==> config.mk <==
export PLATFORM = asap7
export DESIGN_NAME = decode_buffer
export DESIGN_NICKNAME = d
export VERILOG_FILES = /design/src/rtl/decode_buffer_pkg.sv /design/src/rtl/decode_buffer_decode_logic.sv /design/src/rtl/decode_buffer.sv
export SDC_FILE = /design/constraint.sdc
export NUM_CORES = 1
export LEC_CHECK = 0
export BUFFER_PORTS_ARGS = -buffer_cell BUFx3_ASAP7_75t_R
export CORE_UTILIZATION = 50
export CORNER = TC
export DETAILED_ROUTE_END_ITERATION = 8
export GPL_TIMING_DRIVEN = 1
export PLACE_DENSITY = 0.74
export SLEW_MARGIN = 20
export SYNTH_ARGS = -nofsm -noshare
export SYNTH_HDL_FRONTEND = slang
export SYNTH_SLANG_ARGS = --single-unit
==> constraint.sdc <==
# times in ps, capacitances in fF
create_clock -name clk -period 300 [get_ports clk]
set_input_delay 15 -clock clk [delete_from_list [all_inputs] [get_ports clk]]
set_output_delay 15 -clock clk [all_outputs]
set_load 2 [all_outputs]
==> src/rtl/decode_buffer_pkg.sv <==
// Shared instruction encodings and decoded-bundle layout for the decode stage.
// Holds match/mask constants, select-code localparams and the packed control bundle.
// Imported by decode_logic and decode_buffer; contains no logic state.
package decode_buffer_pkg;

  // Masks: full word, R-type (funct7+funct3+opcode), funct3+opcode, opcode only, AMO funct5
  localparam logic [31:0] MASK_ALL = 32'hFFFF_FFFF;
  localparam logic [31:0] MASK_R   = 32'hFE00_707F;
  localparam logic [31:0] MASK_F3  = 32'h0000_707F;
  localparam logic [31:0] MASK_OP  = 32'h0000_007F;
  localparam logic [31:0] MASK_AMO = 32'hF800_707F;

  localparam logic [31:0] NOP = 32'h0000_0013;

  localparam logic [31:0] LB  = 32'h0000_0003;
  localparam logic [31:0] LH  = 32'h0000_1003;
  localparam logic [31:0] LW  = 32'h0000_2003;
  localparam logic [31:0] LBU = 32'h0000_4003;
  localparam logic [31:0] LHU = 32'h0000_5003;

  localparam logic [31:0] SB = 32'h0000_0023;
  localparam logic [31:0] SH = 32'h0000_1023;
  localparam logic [31:0] SW = 32'h0000_2023;

  localparam logic [31:0] BEQ  = 32'h0000_0063;
  localparam logic [31:0] BNE  = 32'h0000_1063;
  localparam logic [31:0] BLT  = 32'h0000_4063;
  localparam logic [31:0] BGE  = 32'h0000_5063;
  localparam logic [31:0] BLTU = 32'h0000_6063;
  localparam logic [31:0] BGEU = 32'h0000_7063;

  localparam logic [31:0] JAL   = 32'h0000_006F;
  localparam logic [31:0] JALR  = 32'h0000_0067;
  localparam logic [31:0] LUI   = 32'h0000_0037;
  localparam logic [31:0] AUIPC = 32'h0000_0017;

  localparam logic [31:0] CSRRW  = 32'h0000_1073;
  localparam logic [31:0] CSRRS  = 32'h0000_2073;
  localparam logic [31:0] CSRRC  = 32'h0000_3073;
  localparam logic [31:0] CSRRWI = 32'h0000_5073;
  localparam logic [31:0] CSRRSI = 32'h0000_6073;
  localparam logic [31:0] CSRRCI = 32'h0000_7073;
  localparam logic [31:0] ECALL  = 32'h0000_0073;
  localparam logic [31:0] MRET   = 32'h3020_0073;

  localparam logic [31:0] MUL       = 32'h0200_0033;
  localparam logic [31:0] AMOSWAP_W = 32'h0800_202F;

  localparam logic [3:0] ALU_ADD   = 4'd0;
  localparam logic [3:0] ALU_SUB   = 4'd1;
  localparam logic [3:0] ALU_AND   = 4'd2;
  localparam logic [3:0] ALU_OR    = 4'd3;
  localparam logic [3:0] ALU_XOR   = 4'd4;
  localparam logic [3:0] ALU_SLL   = 4'd5;
  localparam logic [3:0] ALU_SRL   = 4'd6;
  localparam logic [3:0] ALU_SRA   = 4'd7;
  localparam logic [3:0] ALU_SLTU  = 4'd8;
  localparam logic [3:0] ALU_SLT   = 4'd9;
  localparam logic [3:0] ALU_AMOSW = 4'd10;
  localparam logic [3:0] ALU_PASSB = 4'd11;
  localparam logic [3:0] ALU_MUL   = 4'd12;

  localparam logic [1:0] WB_DMEM = 2'd0;
  localparam logic [1:0] WB_ALU  = 2'd1;
  localparam logic [1:0] WB_NONE = 2'd3;

  localparam logic [2:0] IMM_I  = 3'd0;
  localparam logic [2:0] IMM_SH = 3'd1;
  localparam logic [2:0] IMM_S  = 3'd2;
  localparam logic [2:0] IMM_B  = 3'd3;
  localparam logic [2:0] IMM_U  = 3'd4;
  localparam logic [2:0] IMM_J  = 3'd5;

  // Register-register ALU ops: exact pattern under MASK_R and the ALU code it selects
  localparam int N_ALU_R = 10;
  localparam logic [31:0] ALU_R_MATCH [N_ALU_R] = '{
    32'h0000_0033, 32'h4000_0033, 32'h0000_1033, 32'h0000_2033, 32'h0000_3033,
    32'h0000_4033, 32'h0000_5033, 32'h4000_5033, 32'h0000_6033, 32'h0000_7033};
  localparam logic [3:0] ALU_R_SEL [N_ALU_R] = '{
    ALU_ADD, ALU_SUB, ALU_SLL, ALU_SLT, ALU_SLTU,
    ALU_XOR, ALU_SRL, ALU_SRA, ALU_OR, ALU_AND};

  // Register-immediate ALU ops; the shift forms need funct7 in the mask
  localparam int N_ALU_I = 9;
  localparam logic [31:0] ALU_I_MATCH [N_ALU_I] = '{
    32'h0000_0013, 32'h0000_2013, 32'h0000_3013, 32'h0000_4013, 32'h0000_6013,
    32'h0000_7013, 32'h0000_1013, 32'h0000_5013, 32'h4000_5013};
  localparam logic [31:0] ALU_I_MASK [N_ALU_I] = '{
    MASK_F3, MASK_F3, MASK_F3, MASK_F3, MASK_F3, MASK_F3, MASK_R, MASK_R, MASK_R};
  localparam logic [3:0] ALU_I_SEL [N_ALU_I] = '{
    ALU_ADD, ALU_SLT, ALU_SLTU, ALU_XOR, ALU_OR, ALU_AND, ALU_SLL, ALU_SRL, ALU_SRA};
  localparam logic ALU_I_SHIFT [N_ALU_I] = '{
    1'b0, 1'b0, 1'b0, 1'b0, 1'b0, 1'b0, 1'b1, 1'b1, 1'b1};

  typedef enum logic [3:0] {
    CLS_NOP, CLS_ALU_R, CLS_ALU_I, CLS_LOAD, CLS_STORE, CLS_BRANCH, CLS_JAL,
    CLS_JALR, CLS_LUI, CLS_AUIPC, CLS_CSR, CLS_SYS, CLS_MUL, CLS_AMO, CLS_ILL
  } inst_class_t;

  // Decoded control bundle; stored as one packed vector per FIFO entry
  typedef struct packed {
    logic [4:0] rs1;
    logic [4:0] rs2;
    logic [4:0] rd;
    logic [2:0] funct3;
    logic [1:0] uses_reg;
    logic       reg_wen;
    logic [1:0] wb_sel;
    logic [2:0] imm_sel;
    logic       alu_asel;
    logic       alu_bsel;
    logic [3:0] alu_sel;
    logic       dmem_we;
    logic       is_branch;
    logic       is_jump;
    logic       jump_early;
    logic       branch_unsigned;
    logic       illegal;
  } dec_t;

  localparam int DEC_W = $bits(dec_t);

  function automatic logic hit(input logic [31:0] instr, input logic [31:0] match,
                               input logic [31:0] mask);
    return (instr & mask) == match;
  endfunction

endpackage

==> src/rtl/decode_buffer_decode_logic.sv <==
// Combinational RV32I/Zicsr/MUL/AMOSWAP.W decoder producing the stored control bundle.
// Latency: zero cycles, purely combinational.
// Backpressure: none; it is evaluated on whatever instruction is offered.
module decode_logic
  import decode_buffer_pkg::*;
#(
  parameter int EN_M   = 1,
  parameter int EN_CSR = 1
) (
  input  logic [31:0] instr,
  output dec_t        dec
);

  logic        r_hit;
  logic [3:0]  r_alu;
  logic        i_hit;
  logic [3:0]  i_alu;
  logic        i_shift;
  inst_class_t cls;

  // ALU table lookups; patterns are disjoint, first hit is kept
  always_comb begin
    r_hit   = 1'b0;
    r_alu   = ALU_ADD;
    i_hit   = 1'b0;
    i_alu   = ALU_ADD;
    i_shift = 1'b0;
    for (int k = 0; k < N_ALU_R; k++) begin
      if (!r_hit && hit(instr, ALU_R_MATCH[k], MASK_R)) begin
        r_hit = 1'b1;
        r_alu = ALU_R_SEL[k];
      end
    end
    for (int k = 0; k < N_ALU_I; k++) begin
      if (!i_hit && hit(instr, ALU_I_MATCH[k], ALU_I_MASK[k])) begin
        i_hit   = 1'b1;
        i_alu   = ALU_I_SEL[k];
        i_shift = ALU_I_SHIFT[k];
      end
    end
  end

  // Classify in listed priority order; NOP must win over ADDI
  always_comb begin
    cls = CLS_ILL;
    if (hit(instr, NOP, MASK_ALL))                                   cls = CLS_NOP;
    else if (r_hit)                                                  cls = CLS_ALU_R;
    else if (i_hit)                                                  cls = CLS_ALU_I;
    else if ((instr & MASK_F3) inside {LB, LH, LW, LBU, LHU})        cls = CLS_LOAD;
    else if ((instr & MASK_F3) inside {SB, SH, SW})                  cls = CLS_STORE;
    else if ((instr & MASK_F3) inside {BEQ, BNE, BLT, BGE, BLTU, BGEU}) cls = CLS_BRANCH;
    else if (hit(instr, JAL, MASK_OP))                               cls = CLS_JAL;
    else if (hit(instr, JALR, MASK_F3))                              cls = CLS_JALR;
    else if (hit(instr, LUI, MASK_OP))                               cls = CLS_LUI;
    else if (hit(instr, AUIPC, MASK_OP))                             cls = CLS_AUIPC;
    else if ((instr & MASK_F3) inside {CSRRW, CSRRS, CSRRC, CSRRWI, CSRRSI, CSRRCI})
      cls = (EN_CSR != 0) ? CLS_CSR : CLS_ILL;
    else if (hit(instr, MRET, MASK_ALL) || hit(instr, ECALL, MASK_ALL))
      cls = (EN_CSR != 0) ? CLS_SYS : CLS_ILL;
    else if (hit(instr, MUL, MASK_R))
      cls = (EN_M != 0) ? CLS_MUL : CLS_ILL;
    else if (hit(instr, AMOSWAP_W, MASK_AMO))                        cls = CLS_AMO;
  end

  // Expand the class into the control bundle; illegal keeps every control at default
  always_comb begin
    dec          = '0;
    dec.rs1      = instr[19:15];
    dec.rs2      = instr[24:20];
    dec.rd       = instr[11:7];
    dec.funct3   = instr[14:12];
    dec.wb_sel   = WB_NONE;
    case (cls)
      CLS_NOP: ;
      CLS_ALU_R: begin
        dec.uses_reg = 2'b11;
        dec.reg_wen  = 1'b1;
        dec.wb_sel   = WB_ALU;
        dec.alu_sel  = r_alu;
      end
      CLS_ALU_I: begin
        dec.uses_reg = 2'b01;
        dec.reg_wen  = 1'b1;
        dec.wb_sel   = WB_ALU;
        dec.alu_bsel = 1'b1;
        dec.imm_sel  = i_shift ? IMM_SH : IMM_I;
        dec.alu_sel  = i_alu;
      end
      CLS_LOAD: begin
        dec.uses_reg = 2'b01;
        dec.reg_wen  = 1'b1;
        dec.wb_sel   = WB_DMEM;
        dec.alu_bsel = 1'b1;
        dec.imm_sel  = IMM_I;
      end
      CLS_STORE: begin
        dec.imm_sel  = IMM_S;
        dec.uses_reg = 2'b11;
        dec.alu_bsel = 1'b1;
        dec.dmem_we  = 1'b1;
      end
      CLS_BRANCH: begin
        dec.is_branch       = 1'b1;
        dec.imm_sel         = IMM_B;
        dec.uses_reg        = 2'b11;
        dec.alu_asel        = 1'b1;
        dec.alu_bsel        = 1'b1;
        dec.branch_unsigned = instr[13];
      end
      CLS_JAL: begin
        dec.jump_early = 1'b1;
        dec.is_jump    = 1'b1;
        dec.imm_sel    = IMM_J;
        dec.reg_wen    = 1'b1;
        dec.alu_asel   = 1'b1;
        dec.alu_bsel   = 1'b1;
        dec.wb_sel     = WB_NONE;
      end
      CLS_JALR: begin
        dec.is_jump  = 1'b1;
        dec.uses_reg = 2'b01;
        dec.reg_wen  = 1'b1;
        dec.alu_bsel = 1'b1;
        dec.wb_sel   = WB_NONE;
      end
      CLS_LUI, CLS_AUIPC: begin
        dec.imm_sel  = IMM_U;
        dec.reg_wen  = 1'b1;
        dec.wb_sel   = WB_ALU;
        dec.alu_asel = 1'b1;
        dec.alu_bsel = 1'b1;
        dec.alu_sel  = (cls == CLS_LUI) ? ALU_PASSB : ALU_ADD;
      end
      CLS_CSR: begin
        dec.uses_reg = 2'b01;
        dec.reg_wen  = 1'b1;
      end
      CLS_SYS: begin
        dec.uses_reg = 2'b01;
      end
      CLS_MUL: begin
        dec.uses_reg = 2'b11;
        dec.reg_wen  = 1'b1;
        dec.wb_sel   = WB_ALU;
        dec.alu_sel  = ALU_MUL;
      end
      CLS_AMO: begin
        dec.uses_reg = 2'b01;
        dec.reg_wen  = 1'b1;
        dec.wb_sel   = WB_DMEM;
        dec.alu_sel  = ALU_AMOSW;
      end
      default: begin
        dec.illegal = 1'b1;
      end
    endcase
  end

endmodule

==> src/rtl/decode_buffer.sv <==
// Decode-at-enqueue FIFO between fetch and issue; outputs come straight from storage.
// Latency: an instruction accepted at edge N into an empty buffer is presented after edge N.
// Backpressure: in_ready = count < DEPTH (no path from out_ready); head holds while out_ready low.
module decode_buffer
  import decode_buffer_pkg::*;
#(
  parameter int DEPTH  = 4,
  parameter int PC_W   = 32,
  parameter int EN_M   = 1,
  parameter int EN_CSR = 1
) (
  input  logic                       clk,
  input  logic                       rst,
  input  logic                       in_valid,
  output logic                       in_ready,
  input  logic [31:0]                in_instr,
  input  logic [PC_W-1:0]            in_pc,
  input  logic                       flush,
  output logic                       out_valid,
  input  logic                       out_ready,
  output logic [PC_W-1:0]            out_pc,
  output logic [31:0]                out_instr,
  output logic [4:0]                 out_rs1,
  output logic [4:0]                 out_rs2,
  output logic [4:0]                 out_rd,
  output logic [2:0]                 out_funct3,
  output logic [1:0]                 out_uses_reg,
  output logic                       out_reg_wen,
  output logic [1:0]                 out_wb_sel,
  output logic [2:0]                 out_imm_sel,
  output logic                       out_alu_asel,
  output logic                       out_alu_bsel,
  output logic [3:0]                 out_alu_sel,
  output logic                       out_dmem_we,
  output logic                       out_is_branch,
  output logic                       out_is_jump,
  output logic                       out_jump_early,
  output logic                       out_branch_unsigned,
  output logic                       out_illegal,
  output logic [$clog2(DEPTH+1)-1:0] count
);

  localparam int PTR_W = $clog2(DEPTH);
  localparam int CNT_W = $clog2(DEPTH+1);
  localparam logic [CNT_W-1:0] FULL_CNT = CNT_W'(DEPTH);

  typedef struct packed {
    logic [PC_W-1:0] pc;
    logic [31:0]     instr;
    dec_t            dec;
  } entry_t;

  entry_t           mem [DEPTH];
  entry_t           head;
  dec_t             in_dec;
  logic [PTR_W-1:0] rd_ptr;
  logic [PTR_W-1:0] wr_ptr;
  logic             enq;
  logic             deq;

  decode_logic #(
    .EN_M   (EN_M),
    .EN_CSR (EN_CSR)
  ) u_decode (
    .instr (in_instr),
    .dec   (in_dec)
  );

  assign in_ready  = count < FULL_CNT;
  assign out_valid = count != '0;
  // flush suppresses both handshakes in its cycle
  assign enq = in_valid && in_ready && !flush;
  assign deq = out_valid && out_ready && !flush;

  // Pointer and occupancy state; rst beats flush beats normal traffic
  always_ff @(posedge clk) begin
    if (rst) begin
      rd_ptr <= '0;
      wr_ptr <= '0;
      count  <= '0;
    end else if (flush) begin
      rd_ptr <= '0;
      wr_ptr <= '0;
      count  <= '0;
    end else begin
      if (enq) wr_ptr <= wr_ptr + PTR_W'(1);
      if (deq) rd_ptr <= rd_ptr + PTR_W'(1);
      case ({enq, deq})
        2'b10:   count <= count + CNT_W'(1);
        2'b01:   count <= count - CNT_W'(1);
        default: count <= count;
      endcase
    end
  end

  // Entry storage; payload needs no reset because out_valid masks it
  always_ff @(posedge clk) begin
    if (enq) mem[wr_ptr] <= '{pc: in_pc, instr: in_instr, dec: in_dec};
  end

  assign head                = mem[rd_ptr];
  assign out_pc              = head.pc;
  assign out_instr           = head.instr;
  assign out_rs1             = head.dec.rs1;
  assign out_rs2             = head.dec.rs2;
  assign out_rd              = head.dec.rd;
  assign out_funct3          = head.dec.funct3;
  assign out_uses_reg        = head.dec.uses_reg;
  assign out_reg_wen         = head.dec.reg_wen;
  assign out_wb_sel          = head.dec.wb_sel;
  assign out_imm_sel         = head.dec.imm_sel;
  assign out_alu_asel        = head.dec.alu_asel;
  assign out_alu_bsel        = head.dec.alu_bsel;
  assign out_alu_sel         = head.dec.alu_sel;
  assign out_dmem_we         = head.dec.dmem_we;
  assign out_is_branch       = head.dec.is_branch;
  assign out_is_jump         = head.dec.is_jump;
  assign out_jump_early      = head.dec.jump_early;
  assign out_branch_unsigned = head.dec.branch_unsigned;
  assign out_illegal         = head.dec.illegal;

endmodule

Word-level counts from Yosys, hierarchy flattened
Memory sizes are Yosys's and may differ from the RTL's. A register that Yosys moved wholly into a read port is not among the register bits. Index checks and enable logic that the tools add are counted.

Output and inout port bits: 107. Memories: 1. Bits in registers: 7. Bits in writable memories: 408.

Memories: mem (depth 4, bits a word 102, rd ports 1, clocked after memory_dff 1, wr ports 1, RTL line decode_buffer.sv:53) `entry_t mem [DEPTH];`.

Reduce and logical (&&, ||, !) cells: 58. Eq/ne operators: 63. Add/sub/neg operators: 4. $lt $le $gt $ge: 1. Multiplexer cells: 73.

Operators with widths (count): equality test 10 bit, second input constant (12); two-way mux 4 bit (30); equality test 17 x 10 -> 1 bit, second input constant (5); equality test 10 x 9 -> 1 bit, second input constant (6); equality test 17 x 16 -> 1 bit, second input constant (3); equality test 10 x 8 -> 1 bit, second input constant (4); two-way mux 1 bit (35); equality test 17 x 8 -> 1 bit, second input constant (2); equality test 17 x 9 -> 1 bit, second input constant (2); equality test 32 x 30 -> 1 bit, second input constant (1); equality test 32 x 5 -> 1 bit, second input constant (1); equality test 32 x 7 -> 1 bit, second input constant (1); equality test 4 bit, second input constant (6); logical AND 1 bit (21); equality test 10 x 7 -> 1 bit, second input constant (2); one-hot mux 4 bit (5 select lines) (1); zero test 1 bit (18); equality test 17 x 11 -> 1 bit, second input constant (1); equality test 17 x 6 -> 1 bit, second input constant (1); equality test 4 x 3 -> 1 bit, second input constant (4); equality test 15 x 11 -> 1 bit, second input constant (1); one-hot mux 3 bit (5 select lines) (1); OR reduction 14 bit (1); nonzero test 6 bit (2); other kinds (28) (38).

Depth between registers and ports, before layout
Gate-level depths: netlist of run 1.

Depth in word-level cells: 34. Gate-level depth with buffers: 9. Mapped depth without buffers: 6.

By module
Synthesis of run 1 repeated with hierarchy kept, for this count alone.

Cells, all modules: 2317. Area total of the unflattened synthesis: 284.077 sq um.

Modules (own cells, without submodules): decode_buffer (times used 1, cells an instance 2149, area an instance 268.943 sq um); decode_logic (times used 1, cells an instance 168, area an instance 15.134 sq um).

Worst setup path before layout of run 1
OpenSTA, ideal clock, no wires.

Kind: register to register. Start point: register count[2]. End point: memory mem[1][5] (netlist bit). Arrival: 294.0 ps. Cell stages (with the launch flop): 8. Path buffers: 3. Clock period less this slack: 314.1 ps. Data required time: 279.9 ps. Setup time: 20.1 ps. Setup slack: -14.1 ps. Cells stage by stage: DFFHQNx1 -> BUFx2 -> NAND2x1 -> OR3x1 -> NOR2x1 -> BUFx2 -> BUFx2 -> AO21x1.

Cells in the longest elaborated chain, start to end: 5.

RTL lines: start: declaration (RTL line decode_buffer.sv:40) `output logic [$clog2(DEPTH+1)-1:0] count`; start signal: assignment (RTL line decode_buffer.sv:89) `2'b10: count <= count + CNT_W'(1);`; start signal: assignment (RTL line decode_buffer.sv:90) `2'b01: count <= count - CNT_W'(1);`; start signal: assignment (RTL line decode_buffer.sv:91) `default: count <= count;`; less-than comparator 3 bit (RTL line decode_buffer.sv:69) `assign in_ready = count < FULL_CNT;`; logical AND 1 bit (2 in series) (RTL line decode_buffer.sv:72) `assign enq = in_valid && in_ready && !flush;`; two-way mux 1 bit (RTL line decode_buffer.sv:98) `if (enq) mem[wr_ptr] <= '{pc: in_pc, instr: in_instr, dec: in_dec};`; two-way mux 1 bit (not written as such) (RTL line decode_buffer.sv:98); end: declaration (RTL line decode_buffer.sv:53).

Every way passes these cells.

==> impl_metrics.ini, run 1 <==
[logic_synthesis]
avgSynthCellArea_um2 = 0.122
yosys.area.top_type = DFFHQNx1
syn-num-nets = 2027
syn_inst = 1958
synthTopCellsByArea = DFFHQNx1 42%, AO21x1 17%, NOR2x1 8.5%
synth_top_area_frac = 0.422
ys_warn_count = 1
ys_seq_elements = 345
synth.distinct_cells = 32
synth_seq_area_share = 0.422
syn_area_um2 = 239

[sta]
grt_setup_unrepaired = true
max_freq_mhz = 2840
clock_skew_ps = 8.76
final-setup-viol-count = 102
worst_pin_slew_ps = 145
period_needed_ps = 352
finalCritPeriodShare = 1.17
drv_slew = 0
slew_headroom = 0.547
hold_ws_ps = 2.52
hold_viol = 0
fin_ws_ps = -51.6

[floorplanning]
pin_count = 176
initial_core_util = 0.507
coreArea_um2 = 470
rows = 80
die_width_um = 23.8
dieArea_um2 = 568
die_h_um = 23.8

[min_path]
min_path_type = primary input to flop

[routing]
drt_iter0_drc = 440
vias = 18265
drc_errors = 0
avgViaCountPerCell = 7.17
wl_mm = 5.44
routedWlPerCell_um = 2.14
first_pass_iters = 6
antenna_left = 0

[clocking]
cts_sinks = 345
htreeDepth = 1
cts.path.max_buffers = 3
cts_root_buffer = BUFx8
cts_tree = done
numCtsBuffers = 20
clk_latency_ps = 89
clk_pin_slew_worst_paths_ps = 18

[power_and_ir_drop]
totalPowerFinal_uw = 3700
p_per_area_mw_per_mm2 = 12700
ir_drop_uv = 9040
p_leak_uw = 0.297

[placement]
portBuffers = 175
place_hpwl_mm = 3.25
place.gp.congestion = 0.548

[cells_and_area]
synthToLayoutAreaGrowth_pct = 22.2
layout-drive-gt1-share = 0.398
fin_util = 0.620
final_cell_mix = 452 x AO21x1, 343 x DFFHQNx1, 283 x BUFx2, 231 x NOR2x1, 224 x BUFx3
diodes = 0
layout_commonest_cell = AO21x1
fill_cells = 2353
layout.nets = 2442

[global_routing]
grt_pass1_vias = 17022
grt_max_degree = 88
grt_util_all_layers = 0.112
grt-ovfl-total = 0
grt_first_pass_wirelength_mm = 8.42

[worst_setup_path]
worst_r2r_startpoint = count[2]
endpoint = out_pc[26]
cp.arrival_ps = 337
required_ps = 285
crit_fanout = 19
start_kind = flop
crit_type = flop to primary output
rrSetupSlack_ps = 5
critPathCaptureType = primary output
r2r_cells = 6
regToRegEndpoint = mem[3][71]

[run_status]
violations = negative setup slack
outcome = complete, but fails checks

[job]
maxCapViolCount = 0
[flip-flops by register name, summed over array words and instances (netlist names), named ones only]
name,cells
mem,336
count,3
rd_ptr,2
wr_ptr,2
[report_power, final]
part           internal (uW)  switching, uW  leakage (uW)
logic                    522            339         0.208
registers               1690            147        0.0775
clock network            507            492        0.0119
[Yosys cell counts]
master and n:
XNOR2x2 3, OR3x1 18, OA21x2 53, OA31x2 4, BUFx3 2, OR2x2 22, NOR3x1 5, AND5x1 5
OA222x2 1, AO21x1 454, AO31x2 4, AO221x1 1, OA211x2 89, OR5x1 14, OR4x1 21, BUFx4f 1
OA22x2 1, NOR2x1 232, AND4x1 3, AOI211x1 3, BUFx2 163, NAND2x1 140, INVx1 192, NAND3x1 4
AND2x2 152, OAI21x1 7, BUFx6f 2, DFFHQNx1 345, AND3x1 8, AOI21x1 5, AO211x2 2, AO32x1 2
[cell type report]
class                   instances  area, um2  area share
well taps                     160       4.67      0.0160
multi-input cells            1253        118       0.405
clock buffers                  28       7.12      0.0244
clock inverters                 7       1.12     0.00385
repair buffers                561       51.2       0.176
flip-flops and latches        345        101       0.345
inverters                     192       8.41      0.0289
[logic make-up after synthesis]
group           after synthesis  share of synthesized area
flops                       345                      0.422
compound gates              626                      0.253
xor+xnor                      3                    0.00202
simple gates                624                      0.235
buf+inv                     360                     0.0875
[routing by layer]
metal | wire (um) | vias up | GRT usage
M1 | - | 7233 | -
M2 | 2060 | 9949 | 0.265
M3 | 2710 | 973 | 0.239
M4 | 562 | 110 | 0.0215
M5 | 116 | 0 | 0.0136
M6 | 0 | 0 | 0
M7 | 0 | - | 0
[critical path: stages (launching register included)]
cell and delay (ps):
DFFHQNx3 85, BUFx16f 33, BUFx12f 31, OA211x2 36, AO21x1 24, BUFx3 20
[timing repair]
action | CTS | global route
pin swaps | 2 | 4
resized for setup | 55 | 22
endpoints found under the setup margin | 102 | 108
hold buffers | 276 | 3
endpoints found under the hold margin | 266 | 3
setup buffers | 4 | 2
gates cloned | 8 | 7
[worst min path at each step]
stage | from | to | slack (ps) | depth (start not counted)
global placement | rst | count[1] | 39 | 3
finish | in_instr[26] | mem[1][64] | 3 | 5
detailed placement | rst | count[1] | 40 | 3
CTS | in_instr[26] | mem[1][64] | 0.2 | 5
global route | in_instr[4] | mem[2][42] | 0.6 | 5
floorplan | rst | count[1] | 23 | 2
[through the flow]
| step | worst slack [ps] | setup TNS, ps | area, um2 | cells |
|---|---|---|---|---|
| final | -51.6 | -4422 | 291 | 2546 |
| after global routing | -60.7 | -5481 | 291 | 2546 |
| after CTS | -48.8 | -4333 | 289 | 2536 |
| after detailed placement | -23.3 | -272 | 257 | 2213 |
| after global placement | -22.9 | -218 | 257 | 2213 |
| after floorplan | 1.18 | 0 | 239 | 1958 |
(Power assumes the default switching activity.)
==> run 2, diff against run 1 <==
--- a/config.mk
+++ b/config.mk
@@ -10,7 +10,7 @@
 export CORNER = TC
 export DETAILED_ROUTE_END_ITERATION = 8
 export GPL_TIMING_DRIVEN = 1
-export PLACE_DENSITY = 0.74
+export PLACE_DENSITY = 0.71
 export SLEW_MARGIN = 20
 export SYNTH_ARGS = -nofsm -noshare
 export SYNTH_HDL_FRONTEND = slang
==> constraint.sdc (replaced) <==
# times in ps, capacitances in fF
create_clock -name clk -period 345 [get_ports clk]
set_input_delay 17.25 -clock clk [delete_from_list [all_inputs] [get_ports clk]]
set_output_delay 17.25 -clock clk [all_outputs]
set_load 2 [all_outputs]
==> run 2 against run 1 <==
  * The flow still finishes with violations (negative setup slack)
  * Critical path depth stayed put
  * Clock-buffer cell count is 2 higher
  * Total power is 12% lower
  * Via count is 1.7% lower
  * First-iteration DRC count is 18% higher
  * Largest power group unchanged
==> impl_metrics.ini, run 2 (synthesized netlist as in run 1, its figures left out) <==
[floorplanning]
rows = 80
pin_count = 176
coreArea_um2 = 470
dieArea_um2 = 568
die_h_um = 23.8
initial_core_util = 0.507
die_width_um = 23.8

[sta]
finalCritPeriodShare = 1.04
max_freq_mhz = 2800
hold_ws_ps = 3.42
grt_setup_unrepaired = true
final-setup-viol-count = 45
slew_headroom = 0.475
hold_viol = 0
clock_skew_ps = 8.28
worst_pin_slew_ps = 168
fin_ws_ps = -12.6
drv_slew = 0
period_needed_ps = 358

[cells_and_area]
stdcell_area_um2 = 286
final_cell_mix = 454 x AO21x1, 343 x DFFHQNx1, 305 x BUFx2, 232 x NOR2x1, 202 x BUFx3
fill_cells = 2387
largest_reg_flops = 336
reg.largest.list = mem: 336 flops, count: 3 flops
layout-drive-gt1-share = 0.384
layout_commonest_cell = AO21x1
regMostFlops = mem
diodes = 0
layout.nets = 2420
synthToLayoutAreaGrowth_pct = 19.8

[worst_setup_path]
critPathMostFrequentCell = BUFx12f
required_ps = 328
max_stage_delay_ps = 84
crit_fanout = 38
start_kind = flop
path_cells = BUFx12f, BUFx12f, OA211x2, AO21x1, BUFx3
crit_buf_inv = 3
critPathCaptureType = primary output
cp_slowest_cell = DFFHQNx3
critPathTopFamily = flip-flops
cp.arrival_ps = 340
crit_type = flop to primary output

[routing]
routedWlPerCell_um = 2.13
drt_iter0_drc = 517
wl_mm = 5.38
first_pass_iters = 4
antenna_left = 0
vias = 17961
drc_errors = 0
avgViaCountPerCell = 7.11

[clocking]
cts.path.max_buffers = 3
clk_pin_slew_worst_paths_ps = 17
clk_latency_ps = 90
cts_tree = done
cts_sinks = 345
cts_root_buffer = BUFx8
numCtsBuffers = 20
htreeDepth = 1

[placement]
portBuffers = 175
placed_area_um2 = 252
place_hpwl_mm = 3.20
place.gp.congestion = 0.564

[power_and_ir_drop]
p_leak_uw = 0.284
p_per_area_mw_per_mm2 = 11300
ir_drop_uv = 8240
totalPowerFinal_uw = 3240

[job]
maxCapViolCount = 0

[global_routing]
grt_pass1_vias = 16842
grt_first_pass_wirelength_mm = 8.41
grt-ovfl-total = 0
grt_max_degree = 85
grt_util_all_layers = 0.111

[min_path]
min_path_type = primary input to flop

[run_status]
violations = negative setup slack
outcome = complete, but fails checks
[run 2: changes by cell type in the layout (fill, tap and decap cells not counted), moves of 2 or more]
cell,before,now
BUFx2,283,305
AO21x2,2,0
NAND2x1,126,140
NAND2x2,14,0
AO21x1,452,454
BUFx12f,15,9
BUFx3,224,202
BUFx4f,5,2
BUFx6f,28,20
BUFx4,2,0
[run 2: through the flow]
stage | cells | TNS [ps] | util | worst slack, ps
floorplan | 1958 | 0 | - | 30.9
global placement | 2178 | 0 | 0.537 | 17.6
detailed placement | 2178 | 0 | 0.537 | 15.9
CTS | 2519 | -123 | 0.606 | -6.01
global route | 2525 | -1078 | 0.608 | -20.9
finish | 2525 | -178 | 0.608 | -12.6
[run 2: final timing paths]
kind	startpoint	to	slack (ps)	cells past startpoint
setup / recovery	flop	out_pc[28]	-13	5
hold / removal	in_pc[24]	mem[1][94]	3	5
setup reg to reg	count[2]	mem[1][91]	27	8
hold reg to reg	mem[3][96]	mem[3][96]	65	2
[run 2: worst reg2reg max path: cells and delay by family, from the launching register on]
| kind | cells | stage delay, ps |
|---|---|---|
| and+or+nand+nor | 4 | 121 |
| AOI/OAI and AO/OA | 1 | 25 |
| buffers and inverters | 3 | 103 |
| DFF | 1 | 64 |
[run 2: per-layer routing]
layer  routed length [um]  up-vias  track usage
M1                      -     7190            -
M2                   2100     9687        0.267
M3                   2620      956        0.234
M4                    539      128       0.0225
M5                    129        0       0.0168
M6                      0        0            0
M7                      0        -            0
[run 2: power breakdown]
part	total (uW)	leakage (uW)	internal, uW	switching, uW
Clock	893	0.0123	468	425
Sequential	1590	0.0775	1470	123
Combinational	752	0.194	454	297
Total	3240	0.284	2390	844
[run 2: area by class of cell]
type | count | area [um2] | share of cell area
clock inverter | 6 | 0.729 | 0.00255
clock buffer | 30 | 7.63 | 0.0267
timing repair buffer | 539 | 46.6 | 0.163
multi-input combinational | 1253 | 117 | 0.410
tap | 160 | 4.67 | 0.0163
inverter | 192 | 8.46 | 0.0296
sequential | 345 | 101 | 0.352
[run 2: repair_timing]
item | 4_1_cts | 5_1_grt
hold buffers | 297 | 3
setup buffers | 6 | 0
pin swaps | 5 | 0
resized for setup | 31 | 4
setup endpoints to repair | 102 | 99
gates cloned | 2 | 3
hold endpoints to repair | 265 | 3
==> run 3, diff against run 2 <==
--- a/config.mk
+++ b/config.mk
@@ -6,11 +6,11 @@
 export NUM_CORES = 1
 export LEC_CHECK = 0
 export BUFFER_PORTS_ARGS = -buffer_cell BUFx3_ASAP7_75t_R
-export CORE_UTILIZATION = 50
+export CORE_MARGIN = 1.5
+export CORE_UTILIZATION = 26
 export CORNER = TC
 export DETAILED_ROUTE_END_ITERATION = 8
 export GPL_TIMING_DRIVEN = 1
-export PLACE_DENSITY = 0.71
 export SLEW_MARGIN = 20
 export SYNTH_ARGS = -nofsm -noshare
 export SYNTH_HDL_FRONTEND = slang
==> run 3 against run 2 <==
  * The run still ends with negative setup slack unresolved
  * Hold slack better by 1.2 ps
  * Via count is 3.2% higher
  * Global-route usage decreased by 4.6 points
  * Combinational power grew 1%
  * Cell count increased by 6.4%
  * Total power increased by 2.4%
  * Utilization is 28 points lower
  * Critical path type unchanged
==> impl_metrics.ini, run 3 (synthesized netlist as in run 1, its figures left out) <==
[clocking]
numCtsBuffers = 22
cts.path.max_buffers = 3
clk_pin_slew_worst_paths_ps = 16
cts_root_buffer = BUFx8
cts_tree = done
htreeDepth = 1
clk_latency_ps = 95
cts_sinks = 345

[worst_setup_path]
max_stage_delay_ps = 81
required_ps = 328
crit_type = flop to primary output
critPathMostFrequentCell = BUFx12f
crit_fanout = 8
path_cells = BUFx16f, BUFx12f, BUFx12f, OA211x2, AO21x1, BUFx3
critPathTopFamily = buffers and inverters
r2r_cells = 6
cp_slowest_cell = DFFHQNx3
regToRegEndpoint = mem[2][82]
critPathCaptureType = primary output
crit_buf_inv = 4
start_kind = flop
endpoint = out_pc[25]
rrSetupSlack_ps = 20
cp.arrival_ps = 350
path_depth = 6
worst_r2r_startpoint = wr_ptr[1]

[power_and_ir_drop]
ir_drop_uv = 3880
p_leak_uw = 0.304
p_per_area_mw_per_mm2 = 11100

[global_routing]
grt_first_pass_wirelength_mm = 9.38
grt_util_all_layers = 0.0650
grt_max_degree = 85
grt_pass1_vias = 17514
grt-ovfl-total = 0

[routing]
drc_errors = 0
avgViaCountPerCell = 6.90
first_pass_iters = 4
routedWlPerCell_um = 2.33
wl_mm = 6.26
antenna_left = 0
drt_iter0_drc = 383
vias = 18528

[run_status]
outcome = complete, but fails checks
violations = negative setup slack

[sta]
fin_ws_ps = -22.1
finalCritPeriodShare = 1.06
hold_ws_ps = 4.57
tns_ps = -1366
max_freq_mhz = 2720
period_needed_ps = 367
drv_slew = 0
worst_pin_slew_ps = 183
slew_headroom = 0.427
grt_setup_unrepaired = true
hold_viol = 0
clock_skew_ps = 11.0
final-setup-viol-count = 101

[job]
maxCapViolCount = 0

[cells_and_area]
layout-drive-gt1-share = 0.401
largest_reg_flops = 336
synthToLayoutAreaGrowth_pct = 24.9
reg.largest.list = mem: 336 flops, count: 3 flops
diodes = 0
layout.nets = 2464
final_cell_count_no_fill = 2686
regMostFlops = mem
fill_cells = 4030
final_cell_mix = 448 x AO21x1, 343 x DFFHQNx1, 315 x BUFx2, 230 x NOR2x1, 207 x BUFx3
layout_commonest_cell = AO21x1

[floorplanning]
die_h_um = 33.3
coreArea_um2 = 906
dieArea_mm2 = 0.00111
rows = 111
initial_core_util = 0.263
die_width_um = 33.3
pin_count = 176

[placement]
portBuffers = 175
place_hpwl_mm = 3.86
dpl.cell_count = 2306
place.gp.congestion = 0.545

[min_path]
min_path_type = primary input to flop
min_from = in_pc[18]
==> run 3: layer usage <==
layer,track usage,vias to the layer above,wire length (um)
M4,0.0175,134,556
M5,0.00976,0,147
M1,-,7277,-
M3,0.139,968,3100
M2,0.147,10149,2450
M7,0,-,0
M6,0,0,0
==> run 3: area by class of cell <==
cell class	instances	area [um2]	share of cell area
repair buffers	581	53.5	0.180
clock inverters	4	1.12	0.00377
clock buffers	33	8.35	0.0281
inverters	192	8.44	0.0283
multi-input cells	1253	118	0.395
flip-flops and latches	345	101	0.338
well taps	278	8.11	0.0272
==> run 3: worst min path at each step <==
stage	endpoint	cells after the start
CTS	mem[1][42]	5
floorplan	count[1]	2
finish	mem[1][88]	5
global placement	count[1]	3
global route	mem[1][88]	5
detailed placement	count[1]	3
==> run 3: worst reg2reg max path: cells and delay by family (launching register included) <==
family	cells	stage delay, ps
flip-flops	1	71
AO/OA/AOI/OAI	1	27
buffers and inverters	3	88
AND/OR/NAND/NOR	2	130
==> run 3: through the flow <==
| step | total power (uW) | instance area (um2) | worst slack (ps) | util |
|---|---|---|---|---|
| finish | 3320 | 298 | -22.1 | 0.329 |
| global route | 3410 | 298 | -30.2 | 0.329 |
| CTS | 3330 | 295 | -20.2 | 0.325 |
| detailed placement | 2300 | 257 | 13.1 | 0.283 |
| global placement | 2290 | 257 | 14.4 | 0.283 |
| floorplan | 2130 | 239 | 30.9 | - |
==> run 3: power by group <==
group	leakage, uW	internal (uW)	total, uW	switching [uW]
Clock	0.0136	513	957	443
Combinational	0.213	458	761	303
Sequential	0.0775	1470	1600	126
==> run 3: what timing repair did <==
action / in CTS / in global routing
resized for setup: 70 / 41
pin swaps: 1 / 4
endpoints found under the hold margin: 274 / 3
hold buffers: 308 / 2
cloned: 15 / 7
setup endpoints to repair: 101 / 102
setup buffers: 9 / 4
